### config.mk
export PLATFORM = asap7
export DESIGN_NAME = mem_stage_lsu
export DESIGN_NICKNAME = d
export VERILOG_FILES = /design/src/rtl/mem_stage_lsu.sv
export SDC_FILE = /design/constraint.sdc
export NUM_CORES = 1
export LEC_CHECK = 0
export ABC_AREA = 1
export BUFFER_PORTS_ARGS = -buffer_cell BUFx4_ASAP7_75t_R
export CAP_MARGIN = 10
export CORE_MARGIN = 1.2
export CORE_UTILIZATION = 62
export CORNER = WC
export DETAILED_ROUTE_END_ITERATION = 10
export PLACE_DENSITY = 0.88
export SETUP_SLACK_MARGIN = 2.0
export SLEW_MARGIN = 5
export SYNTH_ARGS = -nofsm -noshare
export SYNTH_HDL_FRONTEND = slang
export SYNTH_SLANG_ARGS = --single-unit
export TNS_END_PERCENT = 5
### constraint.sdc
# times in ps, capacitances in fF
create_clock -name clk -period 1140 [get_ports clk]
set_input_delay 0 -clock clk [delete_from_list [all_inputs] [get_ports clk]]
set_output_delay 0 -clock clk [all_outputs]
set_load 3 [all_outputs]
### src/rtl/mem_stage_lsu.sv
// Memory stage of the RV64IMFD pipeline: issues loads/stores over a variable-latency
// data port, aligns byte lanes, extracts/extends load data and raises precise traps.
module mem_stage_lsu #(
  parameter int unsigned XLEN        = 64,
  parameter int unsigned ADDR_W      = 48,
  parameter int unsigned TIMEOUT_CYC = 255
) (
  input  logic                clk,
  input  logic                n_reset,
  input  logic                valid_ex,
  output logic                ready_ex,
  input  logic                flush_mem,
  input  logic [4:0]          mem_op_ex,
  input  logic [ADDR_W-1:0]   mem_addr_ex,
  input  logic [XLEN-1:0]     op_ex,
  input  logic [4:0]          rd_ex,
  input  logic                we_rd_ex,
  input  logic                reg_type_ex,
  output logic                mem_req,
  output logic                mem_we,
  output logic [ADDR_W-1:0]   mem_addr,
  output logic [XLEN/8-1:0]   mem_be,
  output logic [XLEN-1:0]     mem_wdata,
  input  logic                mem_ack,
  input  logic [XLEN-1:0]     mem_rdata,
  output logic                valid_mem,
  output logic [XLEN-1:0]     op_mem,
  output logic [4:0]          rd_mem,
  output logic                we_rd_mem,
  output logic                reg_type_mem,
  output logic                trap_mem,
  output logic [3:0]          trap_cause_mem
);

  localparam int unsigned BE_W  = XLEN / 8;
  localparam int unsigned OFF_W = $clog2(BE_W);
  localparam int unsigned CNT_W = (TIMEOUT_CYC > 1) ? $clog2(TIMEOUT_CYC) : 1;
  localparam logic [CNT_W-1:0] CntLast = CNT_W'((TIMEOUT_CYC > 0) ? TIMEOUT_CYC - 1 : 0);

  typedef enum logic [0:0] {StIdle, StBusy} state_e;

  typedef struct packed {
    logic              store;
    logic              uns;
    logic [1:0]        size;
    logic [OFF_W-1:0]  off;
    logic              flt;
    logic [4:0]        rd;
    logic              we;
    logic [XLEN-1:0]   op;
    logic [ADDR_W-1:0] addr;
    logic [BE_W-1:0]   be;
    logic [XLEN-1:0]   wdata;
  } req_t;

  typedef struct packed {
    logic            valid;
    logic [XLEN-1:0] op;
    logic [4:0]      rd;
    logic            we;
    logic            rt;
    logic            trap;
    logic [3:0]      cause;
  } res_t;

  state_e           state_q, state_d;
  logic [CNT_W-1:0] cnt_q, cnt_d;
  logic             flushed_q, flushed_d;
  req_t             req_q, req_d;
  res_t             res_q, res_d;

  // Request decode from the EX inputs
  logic [OFF_W-1:0] off_ex;
  logic [OFF_W-1:0] size_mask_ex;
  logic [BE_W-1:0]  be_base_ex;
  logic             misaligned_ex;

  always_comb begin
    off_ex = mem_addr_ex[OFF_W-1:0];
    unique case (mem_op_ex[1:0])
      2'd0:    size_mask_ex = '0;
      2'd1:    size_mask_ex = OFF_W'(1);
      2'd2:    size_mask_ex = OFF_W'(3);
      default: size_mask_ex = OFF_W'(7);
    endcase
    misaligned_ex = |(off_ex & size_mask_ex);
    for (int i = 0; i < BE_W; i++) begin
      be_base_ex[i] = (i < (1 << int'(mem_op_ex[1:0])));
    end
  end

  // Load data extraction from the latched request
  logic [XLEN-1:0] ld_shift;
  logic [XLEN-1:0] ld_mask;
  logic [XLEN-1:0] nan_box;
  logic            ld_sign;
  logic [XLEN-1:0] ld_val;

  always_comb begin
    ld_shift = mem_rdata >> {req_q.off, 3'b000};
    for (int i = 0; i < XLEN; i++) begin
      ld_mask[i] = (i < (8 << int'(req_q.size)));
      nan_box[i] = (i >= 32);
    end
    unique case (req_q.size)
      2'd0:    ld_sign = ld_shift[7];
      2'd1:    ld_sign = ld_shift[15];
      2'd2:    ld_sign = ld_shift[31];
      default: ld_sign = ld_shift[XLEN-1];
    endcase
    ld_val = ld_shift & ld_mask;
    if (!req_q.uns && ld_sign) ld_val = ld_val | ~ld_mask;
    // Single-precision values in a 64-bit register are NaN-boxed
    if (req_q.flt && (req_q.size == 2'd2)) ld_val = ld_val | nan_box;
  end

  always_comb begin
    state_d   = state_q;
    cnt_d     = cnt_q;
    flushed_d = flushed_q;
    req_d     = req_q;
    res_d     = '0;

    unique case (state_q)
      StIdle: begin
        if (valid_ex && !flush_mem) begin
          res_d.rd = rd_ex;
          res_d.rt = reg_type_ex;
          res_d.op = op_ex;
          if (!mem_op_ex[4]) begin
            res_d.valid = 1'b1;
            res_d.we    = we_rd_ex;
          end else if ((XLEN == 32) && (mem_op_ex[1:0] == 2'd3)) begin
            res_d.valid = 1'b1;
            res_d.trap  = 1'b1;
            res_d.cause = 4'd2;
          end else if (misaligned_ex) begin
            res_d.valid = 1'b1;
            res_d.trap  = 1'b1;
            res_d.cause = mem_op_ex[3] ? 4'd6 : 4'd4;
          end else begin
            req_d.store = mem_op_ex[3];
            req_d.uns   = mem_op_ex[2];
            req_d.size  = mem_op_ex[1:0];
            req_d.off   = off_ex;
            req_d.flt   = reg_type_ex;
            req_d.rd    = rd_ex;
            req_d.we    = we_rd_ex;
            req_d.op    = op_ex;
            req_d.addr  = {mem_addr_ex[ADDR_W-1:OFF_W], {OFF_W{1'b0}}};
            req_d.be    = be_base_ex << off_ex;
            req_d.wdata = op_ex << {off_ex, 3'b000};
            cnt_d       = '0;
            flushed_d   = 1'b0;
            state_d     = StBusy;
          end
        end
      end
      StBusy: begin
        // A flush cannot abandon the bus cycle, only its result
        flushed_d = flushed_q | flush_mem;
        res_d.rd  = req_q.rd;
        res_d.rt  = req_q.flt;
        res_d.op  = req_q.op;
        if (mem_ack) begin
          state_d     = StIdle;
          res_d.valid = !flushed_d;
          if (!req_q.store) begin
            res_d.op = ld_val;
            res_d.we = req_q.we;
          end
        end else if ((TIMEOUT_CYC != 0) && (cnt_q == CntLast)) begin
          state_d     = StIdle;
          res_d.valid = !flushed_d;
          res_d.trap  = !flushed_d;
          res_d.cause = req_q.store ? 4'd7 : 4'd5;
        end else begin
          cnt_d = cnt_q + CNT_W'(1);
        end
        if (!res_d.valid) res_d = '0;
      end
      default: state_d = StIdle;
    endcase
  end

  always_ff @(posedge clk or negedge n_reset) begin
    if (!n_reset) begin
      state_q   <= StIdle;
      cnt_q     <= '0;
      flushed_q <= 1'b0;
      req_q     <= '0;
      res_q     <= '0;
    end else begin
      state_q   <= state_d;
      cnt_q     <= cnt_d;
      flushed_q <= flushed_d;
      req_q     <= req_d;
      res_q     <= res_d;
    end
  end

  logic busy;
  assign busy = (state_q == StBusy);

  assign ready_ex       = !busy;
  assign mem_req        = busy;
  assign mem_we         = busy & req_q.store;
  assign mem_addr       = busy ? req_q.addr : '0;
  assign mem_be         = busy ? req_q.be : '0;
  assign mem_wdata      = busy ? req_q.wdata : '0;
  assign valid_mem      = res_q.valid & ~flush_mem;
  assign trap_mem       = res_q.trap & ~flush_mem;
  assign op_mem         = res_q.op;
  assign rd_mem         = res_q.rd;
  assign we_rd_mem      = res_q.we;
  assign reg_type_mem   = res_q.rt;
  assign trap_cause_mem = res_q.cause;

endmodule

# After elaboration in Yosys (flattened, before gate mapping)

Cells that the tools add are included.

Logic and storage cells: 175
Register bits: 282
Output and inout port bits: 200

Add/sub/neg operators: 1
Equal/unequal tests: 10
Multiplexer cells: 42
Bitwise logic cells: 11
Shift operators: 5
Reduce and logical (&&, ||, !) cells: 13
Order comparisons: 72

Operator list:

| operator             | number |
|---|---|
| $lt 7x32->1 const A  | 32 |
| $lt 6x32->1 const A  | 16 |
| $mux 64              | 5 |
| $lt 4x32->1 const A  | 8 |
| $lt 5x32->1 const A  | 8 |
| $mux 77              | 2 |
| $pmux 77 s2          | 1 |
| $lt 3x32->1 const A  | 4 |
| $and 64x64->64       | 1 |
| $lt 1x32->1 const A  | 2 |
| $lt 2x32->1 const A  | 2 |
| $not 64->64          | 1 |
| $or 64x64->64        | 1 |
| $shl 64x6->64        | 1 |
| $shr 64x6->64        | 1 |
| $mux 48              | 1 |
| $mux 8               | 6 |
| $shl 1x2->32 const A | 1 |
| $shl 4x2->32 const A | 1 |
| $mux 5               | 4 |
| $mux 1               | 16 |
| $pmux 8 s2           | 1 |
| $ne 2x2->1 const B   | 5 |
| $pmux 3 s3           | 1 |
| other kinds (19)     | 33 |

# Longest topological paths before layout

Gate-level depths: netlist of the first run.

Depth in word-level cells: 10
Gate-level depth with buffers: 13
Depth with buffers taken out: 9

# Worst setup path after synthesis of the first run

Ideal clock, no wire load.

Kind: register -> register
Start point: register state_q, in the netlist mem_req
End point: register req_q[42] (netlist bit)
Data arrival time: 431.9 ps
Cell stages (with the launch flop): 11
Required time: 1100.8 ps
Buffers on the path: 4
Clock period less this slack: 471.1 ps
Setup slack: 668.9 ps
Cell sequence: DFFASRHQNx1 -> BUFx3 -> AND3x1 -> BUFx3 -> NAND2x2 -> NOR2x2 -> INVx2 -> BUFx6f -> BUFx3 -> AO21x1 -> OAI22x1

Word-level cells in the longest chain between the ends: 2

Ends and longest elaborated chain:

| what                              | line | source |
|---|---|---|
| start: declaration                | 66   | `state_e state_q, state_d;` |
| start signal: assignment          | 188  | `state_q <= StIdle;` |
| start signal: assignment          | 194  | `state_q <= state_d;` |
| $not 1->1 (no source line)        | -    |  |
| $reduce_and 4->1 (no source line) | -    |  |
| end signal: assignment            | 197  | `req_q <= req_d;` |
| end: declaration                  | 69   | `req_t req_q, req_d;` |

No other way between the ends.
A chain may end at the register's enable or synchronous reset.

==> results.cfg, run 1 <==
[synth]
yosysWarnings = 1
ys_ff_latch = 280
synthFlopType = DFFASRHQNx1
synthSimpleGateAreaFrac_pct = 17.6
netlist_area_um2 = 276
synth_async_sr_flop_share_pct = 100
synthXorXnorAreaFrac_pct = 0.0581
avgSynthCellArea_um2 = 0.125
yosysSeqAreaShare_pct = 38.4
synthAdderAreaFrac_pct = 0
synth_comb_area_leader = compound AO/OA/AOI/OAI gates
synth.distinct_cells = 38
postSynthCellCount = 2207
synth_compound_gate_area_share_pct = 29.9

[sta]
finalWorstPathRequiredPeriod_ps = 861
fmaxAchievable_mhz = 1160
min_period_over_period_pct = 75.5
maxSlewViolCount = 40
fin_setup_tns_ps = 0
worstMarginPinSlew_ps = 329
holdWs_ps = 4.63
finalWorstSetupSlack_ps = 279
slew_headroom_pct = -2.82
clock_skew_ps = 10.4
hold_violations = 0
rsz0062_at_grt = false
setup_viol = 0

[floorplanning]
die_h_um = 23.5
die_w_um = 23.5
core_area_um2 = 438
ios = 393
initial_core_util_pct = 63.1
die-area_um2 = 552
num_rows = 77

[placed_design]
dp_slack_ps = 342
numPortBuffers = 388
placedInstanceArea_um2 = 310
dp_hpwl_mm = 5.66
gp_congestion = 0.638

[status]
status = complete, but fails checks
violations = slew limit

[final_layout]
regArea_um2 = 106
syn_to_final_growth_pct = 31.5
drive_gt1_share_pct = 41.7
final_nets = 3414
fill_cells = 1652
design_area_um2 = 363
multi_input_area_um2 = 131
antenna-diode-count = 0

[detailed_routing]
first_iter_violations = 901
postRouteAntennaNets = 0
wl_per_cell_um = 2.72
drt_pre_antenna_iters = 4
routed_wl_mm = 9.26
vias_per_cell = 7.58
routed-via-count = 25761
post-route-drc-count = 0

[clock_network]
cts_sinks = 280
cts_tree = done
cts_made_buffers = 36
cts.clk_slew.worst_paths_ps = 23
postCtsSetupBuffers = 0
cts.path.max_buffers = 3
clk_latency_ps = 148
cts-root-buf = BUFx4
h-tree-depth = 2

[worst_setup_path]
worst_setup_path_start_kind = flip-flop
crit_path_end_kind = flip-flop
crit_required_ps = 1253
arrival_ps = 974
path_max_fanout = 59
crit_type = reg -> reg

[power]
leakage_uw = 4.24
irDropWorstVdd_v = 0.00121
powerDensity_nw_per_um2 = 2380
p_total_uw = 865

[global_route]
overflow = 0
grt_usage_pct = 19.4
first_global_vias = 22993
grt_pass1_wl_mm = 13.5
grt_max_degree = 103

[flow_run]
maxCapViolCount = 0

[min_path]
worst_hold_path_type = in -> reg
-- area by class of cell --
class                           count  share of cell area (%)
Multi-Input combinational cell   1310                    36.2
Sequential cell                   280                    29.2
Timing Repair Buffer             1011                    23.7
Inverter                          298                    3.67
Tie cell                          284                    3.42
Clock buffer                       57                    2.50
Tap cell                          154                    1.24
Clock inverter                      3                  0.0723
-- timing repair --
item / 4_1_cts / 5_1_grt
endpoints found under the setup margin: 0 / 0
endpoints found under the hold margin: 519 / 40
hold buffers: 560 / 41
-- state kept, by name, indices dropped and copies added (netlist names) --
signal / flops
rd_mem: 5
flushed_q: 1
req_q: 195
trap_cause_mem: 2
res_q: 2
cnt_q: 8
we_rd_mem: 1
reg_type_mem: 1
mem_req: 1
op_mem: 64
-- worst max-delay path: stages (launching register included) --
cell and delay (ps):
DFFASRHQNx1 81, BUFx5 88, INVx3 144, AOI21x1 61
OAI21x1 35, AOI21x1 30, NOR2x1 23, AOI21x1 118
BUFx6f 104, AOI21x1 34, OAI21x1 25, BUFx2 33
-- cell usage in the layout, fill, tap and decap left out, types with 3 or more instances in the layout --
cell / n
AOI211x1: 3
NAND2x1: 80
NOR2x1: 250
AOI22x1: 4
AO22x1: 19
BUFx8: 40
BUFx5: 7
INVx3: 4
AO21x1: 240
BUFx3: 3
BUFx2: 615
OAI22x1: 16
AO22x2: 20
AND3x1: 31
DFFASRHQNx1: 280
AND2x2: 162
NAND2x2: 3
OR3x1: 5
AOI21x1: 112
AO32x1: 70
OR2x2: 10
INVx1: 286
NAND3x1: 4
TIEHIx1: 280
AO221x1: 5
TIELOx1: 4
INVx2: 8
OA211x2: 17
BUFx4: 392
OAI21x1: 201
OA21x2: 53
BUFx6f: 4
BUFx10: 6
-- report_power, final --
part	internal (µW)	switching (µW)	total, µW
registers	244	35.7	281
logic	165	210	378
clock network	119	86.9	206
-- per-stage QoR --
stage / std cells / utilization, %
2_1_floorplan: 2489 / -
3_3_place_gp: 2736 / 70.8
3_5_place_dp: 2736 / 70.8
4_1_cts: 3356 / 82.2
5_1_grt: 3397 / 82.9
6_report: 3397 / 82.9
-- path summary, 6_finish.rpt --
kind	slack, ps	from	cells past startpoint	endpoint
worst max-delay path	279	req_q[192]	11	op_mem[39]
worst min-delay path	5	op_ex[34]	7	op_mem[34]
worst max register to register	279	req_q[192]	11	op_mem[39]
worst min register to register	88	req_q[46]	1	req_q[46]
max in group asynchronous	998	n_reset	7	req_q[92]
min in group asynchronous	13	n_reset	6	op_mem[37]
-- routing by layer --
layer | track usage [%] | routed length [µm] | part of all wire (%)
M5 | 6.09 | 509 | 5.5
M4 | 8.22 | 1740 | 19
M6 | 0.432 | 32 | 0.35
M7 | 0.141 | 8 | 0.086
M2 | 40.1 | 2360 | 25
M3 | 40.5 | 4610 | 50
-- Yosys cell counts, drive strengths merged (4+ instances only) --
master / count / area [µm²]
DFFASRHQN: 280 / 106
AO32: 70 / 8.16
OAI21: 201 / 23.4
AO221: 5 / 0.729
NAND2: 83 / 7.44
AO22: 39 / 5.41
NAND3: 4 / 0.642
OA211: 17 / 1.98
OR2: 10 / 0.875
INV: 298 / 13.2
AND2: 162 / 14.2
BUF: 317 / 25.3
AND3: 31 / 2.71
OR3: 5 / 0.437
OAI22: 16 / 2.33
AO21: 240 / 21.0
AOI21: 112 / 13.1
AOI22: 4 / 0.583
OA21: 53 / 5.41
NOR2: 252 / 22.2
-- kinds of logic after synthesis --
logic type | after synthesis
xor gates and xnor gates | 1
AOI/OAI and AO/OA | 760
other | 2
and+or+nand+nor | 549
buffers and inverters | 615
DFF | 280
Note: power is estimated with default switching activity, not from simulation.
==> inputs of run 2 (changes only) <==
--- a/config.mk
+++ b/config.mk
@@ -9,10 +9,10 @@
 export BUFFER_PORTS_ARGS = -buffer_cell BUFx4_ASAP7_75t_R
 export CAP_MARGIN = 10
 export CORE_MARGIN = 1.2
-export CORE_UTILIZATION = 62
+export CORE_UTILIZATION = 52
 export CORNER = WC
 export DETAILED_ROUTE_END_ITERATION = 10
-export PLACE_DENSITY = 0.88
+export PLACE_DENSITY = 0.79
 export SETUP_SLACK_MARGIN = 2.0
 export SLEW_MARGIN = 5
 export SYNTH_ARGS = -nofsm -noshare
==> constraint.sdc (replaced) <==
# times in ps, capacitances in fF
create_clock -name clk -period 750 [get_ports clk]
set_input_delay 0 -clock clk [delete_from_list [all_inputs] [get_ports clk]]
set_output_delay 0 -clock clk [all_outputs]
set_load 3 [all_outputs]
==> run 2 against run 1 <==
Effect of this change:
- the flow now finishes without violations
- non-clock buffer count fell by 151
- power rose by 45%
- clock skew increased by 1.1 ps
- flip-flop and latch count unchanged
- routed wire length decreased by 7.3%
- sequential share of layout area rose by 1.0 points
- first-iteration DRC count down 19%
- register-to-register slack lost 250 ps
- largest power group unchanged
==> results.cfg, run 2 (synthesized netlist as in run 1, its figures left out) <==
[floorplanning]
initial_core_util_pct = 53.1
die-area_um2 = 647
ios = 393
core_area_um2 = 521
num_rows = 84
die_w_um = 25.4
die_h_um = 25.4

[clock_network]
h-tree-depth = 1
cts-root-buf = BUFx8
clk_latency_ps = 128
cts.clk_slew.worst_paths_ps = 24
cts_tree = done
cts_sinks = 280
cts.path.max_buffers = 3
cts_made_buffers = 18

[detailed_routing]
wl_per_cell_um = 2.66
drt_pre_antenna_iters = 4
post-route-drc-count = 0
routed_wl_mm = 8.58
routed-wl-m4_mm = 1.53
postRouteAntennaNets = 0
wl_m2_mm = 2.63
routed-via-count = 23784
vias_per_cell = 7.36
first_iter_violations = 728
dr_wl_m3_mm = 4.12

[sta]
fmaxAchievable_mhz = 1390
fin_setup_tns_ps = 0
setup_viol = 0
rsz0062_at_grt = false
hold_violations = 0
worstMarginPinSlew_ps = 280
maxSlewViolCount = 0
min_period_over_period_pct = 96.0
clock_skew_ps = 11.5
finalWorstPathRequiredPeriod_ps = 720
slew_headroom_pct = 12.4

[worst_setup_path]
arrival_ps = 834
worst_setup_path_start_kind = flip-flop
crit_required_ps = 864
crit_path_end_kind = flip-flop
path_max_fanout = 21
crit_type = reg -> reg

[power]
leakage_uw = 4.05
irDropWorstVdd_v = 0.00224
powerDensity_nw_per_um2 = 3580

[final_layout]
design_area_um2 = 351
largest_reg_flops = 195
syn_to_final_growth_pct = 27.1
drive_gt1_share_pct = 38.2
mostFrequentLayoutCells = BUFx2, BUFx4, INVx1, DFFASRHQNx1, TIEHIx1
fin_cells = 3230
largest-register = req_q
antenna-diode-count = 0
layout_commonest_cell = BUFx2
final_nets = 3245

[placed_design]
gp_congestion = 0.612
numPortBuffers = 388
placed_cells = 2761
placedInstanceArea_um2 = 311
dp_hpwl_mm = 5.96

[flow_run]
maxCapViolCount = 0

[global_route]
grt_max_degree = 83
grt_pass1_wl_mm = 12.7
grt_usage_pct = 15.6
first_global_vias = 21523
overflow = 0

[status]
status = finished, final reports clean

[min_path]
worst_hold_path_type = in -> reg
==> run 2: cell count changes in the layout (fill, tap and decap cells not counted) <==
cell,delta
CKINVDCx8,+1
INVx6,-1
INVx4,+1
BUFx10,-4
CKINVDCx14,+1
BUFx5,+3
BUFx4,-5
BUFx6f,-1
BUFx2,-160
BUFx8,-32
BUFx16f,+16
==> run 2: worst paths after layout <==
check / from / endpoint / slack, ps / cells after the start
worst min register to register: req_q[135] / req_q[135] / 85 / 1
max in group asynchronous: n_reset / req_q[181] / 657 / 5
worst max register to register: req_q[195] / op_mem[48] / 30 / 9
worst max-delay path: req_q[195] / op_mem[48] / 30 / 9
worst min-delay path: op_ex[4] / req_q[12] / 4 / 7
min in group asynchronous: n_reset / op_mem[23] / 4 / 5
==> run 2: what timing repair did <==
action                                 in CTS  in global routing
setup buffers                               0                  0
setup endpoints to repair                   0                  0
endpoints found under the hold margin     350                  0
hold buffers                              439                  0
==> run 2: worst max-delay path: stages (launching register included) <==
cell         delay [ps]
DFFASRHQNx1         150
INVx2                84
NAND2x2             100
NOR2x1               43
BUFx2                74
INVx1               127
OAI21x1              39
AOI21x1              31
OAI21x1              19
BUFx2                30
==> run 2: through the flow <==
stage	utilization (%)	total power, µW	hold WS [ps]	setup slack, ps
3_3_place_gp	59.8	913	20.2	91.9
4_1_cts	67.4	1240	0.0308	46.7
2_1_floorplan	-	856	-28.2	279
6_report	67.4	1250	3.82	30.2
3_5_place_dp	59.8	920	20.0	79.2
5_1_grt	67.4	1290	0.113	15.7
==> run 2: layer usage <==
layer	up-vias	track usage [%]	share of wire, %
M1	8452	-	-
M7	-	0.0605	0.035
M3	2340	31.6	48
M2	12722	35.6	31
M4	266	6.25	18
M5	2	2.89	3.4
M6	2	0.0192	0
==> run 2: power by group <==
group | leakage [µW] | internal, µW | total (µW) | switching [µW]
Sequential | 0.616 | 372 | 424 | 52.0
Clock | 0.156 | 152 | 281 | 129
Combinational | 3.27 | 239 | 549 | 307
Total | 4.05 | 763 | 1250 | 488
==> run 2: cell type report <==
type                       instances  area (µm²)
inverter                         298        13.3
tie                              284        12.4
tap                              168        4.90
multi-input combinational       1310         131
sequential                       280         106
clock buffer                      25        6.77
clock inverter                     5       0.962
timing repair buffer             860        74.9
fill                            2624         170
==> inputs of run 3 (changes only) <==
--- a/config.mk
+++ b/config.mk
@@ -8,11 +8,13 @@
 export ABC_AREA = 1
 export BUFFER_PORTS_ARGS = -buffer_cell BUFx4_ASAP7_75t_R
 export CAP_MARGIN = 10
+export CELL_PAD_IN_SITES_DETAIL_PLACEMENT = 2
+export CELL_PAD_IN_SITES_GLOBAL_PLACEMENT = 2
 export CORE_MARGIN = 1.2
-export CORE_UTILIZATION = 52
+export CORE_UTILIZATION = 33
 export CORNER = WC
 export DETAILED_ROUTE_END_ITERATION = 10
-export PLACE_DENSITY = 0.79
+export PLACE_DENSITY_LB_ADDON = 0.1
 export SETUP_SLACK_MARGIN = 2.0
 export SLEW_MARGIN = 5
 export SYNTH_ARGS = -nofsm -noshare
==> constraint.sdc (replaced) <==
# times in ps, capacitances in fF
create_clock -name clk -period 750 [get_ports clk]
set_input_delay 0 -clock clk [delete_from_list [all_inputs] [get_ports clk]]
set_output_delay 0 -clock clk [all_outputs]
set_load 1 [all_outputs]
==> run 3 against run 2 <==
Effect of this change:
- via count increased by 0.42%
- highest routed layer is now M5
- critical endpoint is now op_mem[60]
- final area rose by 1.7%
- utilization decreased by 24 points
==> results.cfg, run 3 (synthesized netlist as in run 1, its figures left out) <==
[global_route]
grt_pass1_wl_mm = 14.9
grt_usage_pct = 12.5
overflow = 0
grt_max_degree = 86
first_global_vias = 22999

[detailed_routing]
post-route-drc-count = 0
drt_pre_antenna_iters = 4
wl_per_cell_um = 3.11
vias_per_cell = 7.11
routed_wl_mm = 10.4
routed-via-count = 23883
first_iter_violations = 470
postRouteAntennaNets = 0

[min_path]
worst_hold_path_type = in -> reg

[placed_design]
gp_congestion = 0.588
dp_slack_ps = 110
dp_hpwl_mm = 7.20
numPortBuffers = 388

[final_layout]
layout_commonest_cell = BUFx2
largest_reg_flops = 195
final_nets = 3275
post-route-util_pct = 43.2
fill_cells = 5514
syn_to_final_growth_pct = 29.2
largest-register = req_q
drive_gt1_share_pct = 38.8
antenna-diode-count = 0
mostFrequentLayoutCells = BUFx2, BUFx4, INVx1, DFFASRHQNx1, TIEHIx1

[clock_network]
cts.path.max_buffers = 3
clk_latency_ps = 131
cts-root-buf = BUFx8
cts_tree = done
postCtsSetupBuffers = 0
h-tree-depth = 1
cts_made_buffers = 19
cts.clk_slew.worst_paths_ps = 26
cts_sinks = 280

[floorplanning]
die_w_um = 31.3
core_area_um2 = 825
num_rows = 106
die-area_um2 = 982
initial_core_util_pct = 33.5
die_h_um = 31.3
ios = 393

[sta]
finalWorstPathRequiredPeriod_ps = 666
finalWorstSetupSlack_ps = 84.1
slew_headroom_pct = 7.98
clock_skew_ps = 13.2
maxSlewViolCount = 0
fin_setup_tns_ps = 0
hold_violations = 0
fmaxAchievable_mhz = 1500
rsz0062_at_grt = false
worstMarginPinSlew_ps = 294
min_period_over_period_pct = 88.8
setup_viol = 0

[worst_setup_path]
crit_path_end_kind = flip-flop
worst_setup_path_start_kind = flip-flop
crit_required_ps = 848
reg2reg_slack_ps = 84
arrival_ps = 764
crit_type = reg -> reg
path_max_fanout = 79

[power]
powerDensity_nw_per_um2 = 3610
p_total_uw = 1290
leakage_uw = 4.12
irDropWorstVdd_v = 0.00140

[status]
status = finished, final reports clean

[flow_run]
maxCapViolCount = 0
run 3: layer usage:
metal  global-route usage (%)  routed length, µm  vias to the layer above  part of all wire, %
M3                       25.8               5020                     1387                   48
M7                          0                  0                        -                    0
M5                       1.89                302                        0                  2.9
M2                       29.4               4130                    13736                   40
M6                          0                  0                        0                    0
M1                          -                  -                     8514                    -
M4                       3.83                976                      246                  9.4
run 3: final timing paths:
kind / cells past startpoint / startpoint / to
max in group asynchronous: 7 / n_reset / op_mem[54]
min in group asynchronous: 6 / n_reset / req_q[92]
hold reg to reg: 1 / req_q[135] / req_q[135]
setup / recovery: 11 / req_q[191] / op_mem[60]
hold / removal: 5 / mem_addr_ex[1] / req_q[14]
setup reg to reg: 11 / req_q[191] / op_mem[60]
run 3: final cells by class:
class | count | area [µm²] | share of cell area [%]
timing repair buffer | 889 | 77.5 | 21.7
inverter | 298 | 13.3 | 3.74
tap | 266 | 7.76 | 2.17
clock inverter | 3 | 0.292 | 0.0817
sequential | 280 | 106 | 29.8
multi-input combinational | 1310 | 131 | 36.8
clock buffer | 30 | 7.87 | 2.21
tie | 284 | 12.4 | 3.48
run 3: repair_timing:
action,CTS,global route
hold buffers,455,3
hold endpoints to repair,373,3
setup endpoints to repair,0,0
run 3: report_power, final:
part | internal [µW] | switching (µW)
combinational | 243 | 306
sequential | 372 | 53.2
clock | 174 | 135
total | 789 | 494
run 3: worst max-delay path, stage by stage, from the launching register on:
cell and delay [ps]:
DFFASRHQNx1 113, BUFx6f 91, NAND2x1 42, AOI21x1 33, OAI21x1 32, AOI21x1 31, NOR2x1 26, AOI21x1 86
BUFx6f 75, AOI21x1 25, OAI21x1 27, BUFx2 33
run 3: stage by stage:
stage / area [µm²] / std cells / hold slack (ps)
after floorplan: 289 / 2489 / -28.2
after global placement: 315 / 2869 / 23.0
after detailed placement: 315 / 2869 / 23.1
after CTS: 357 / 3357 / 0.0255
after global routing: 357 / 3360 / 1.67
final: 357 / 3360 / 2.86
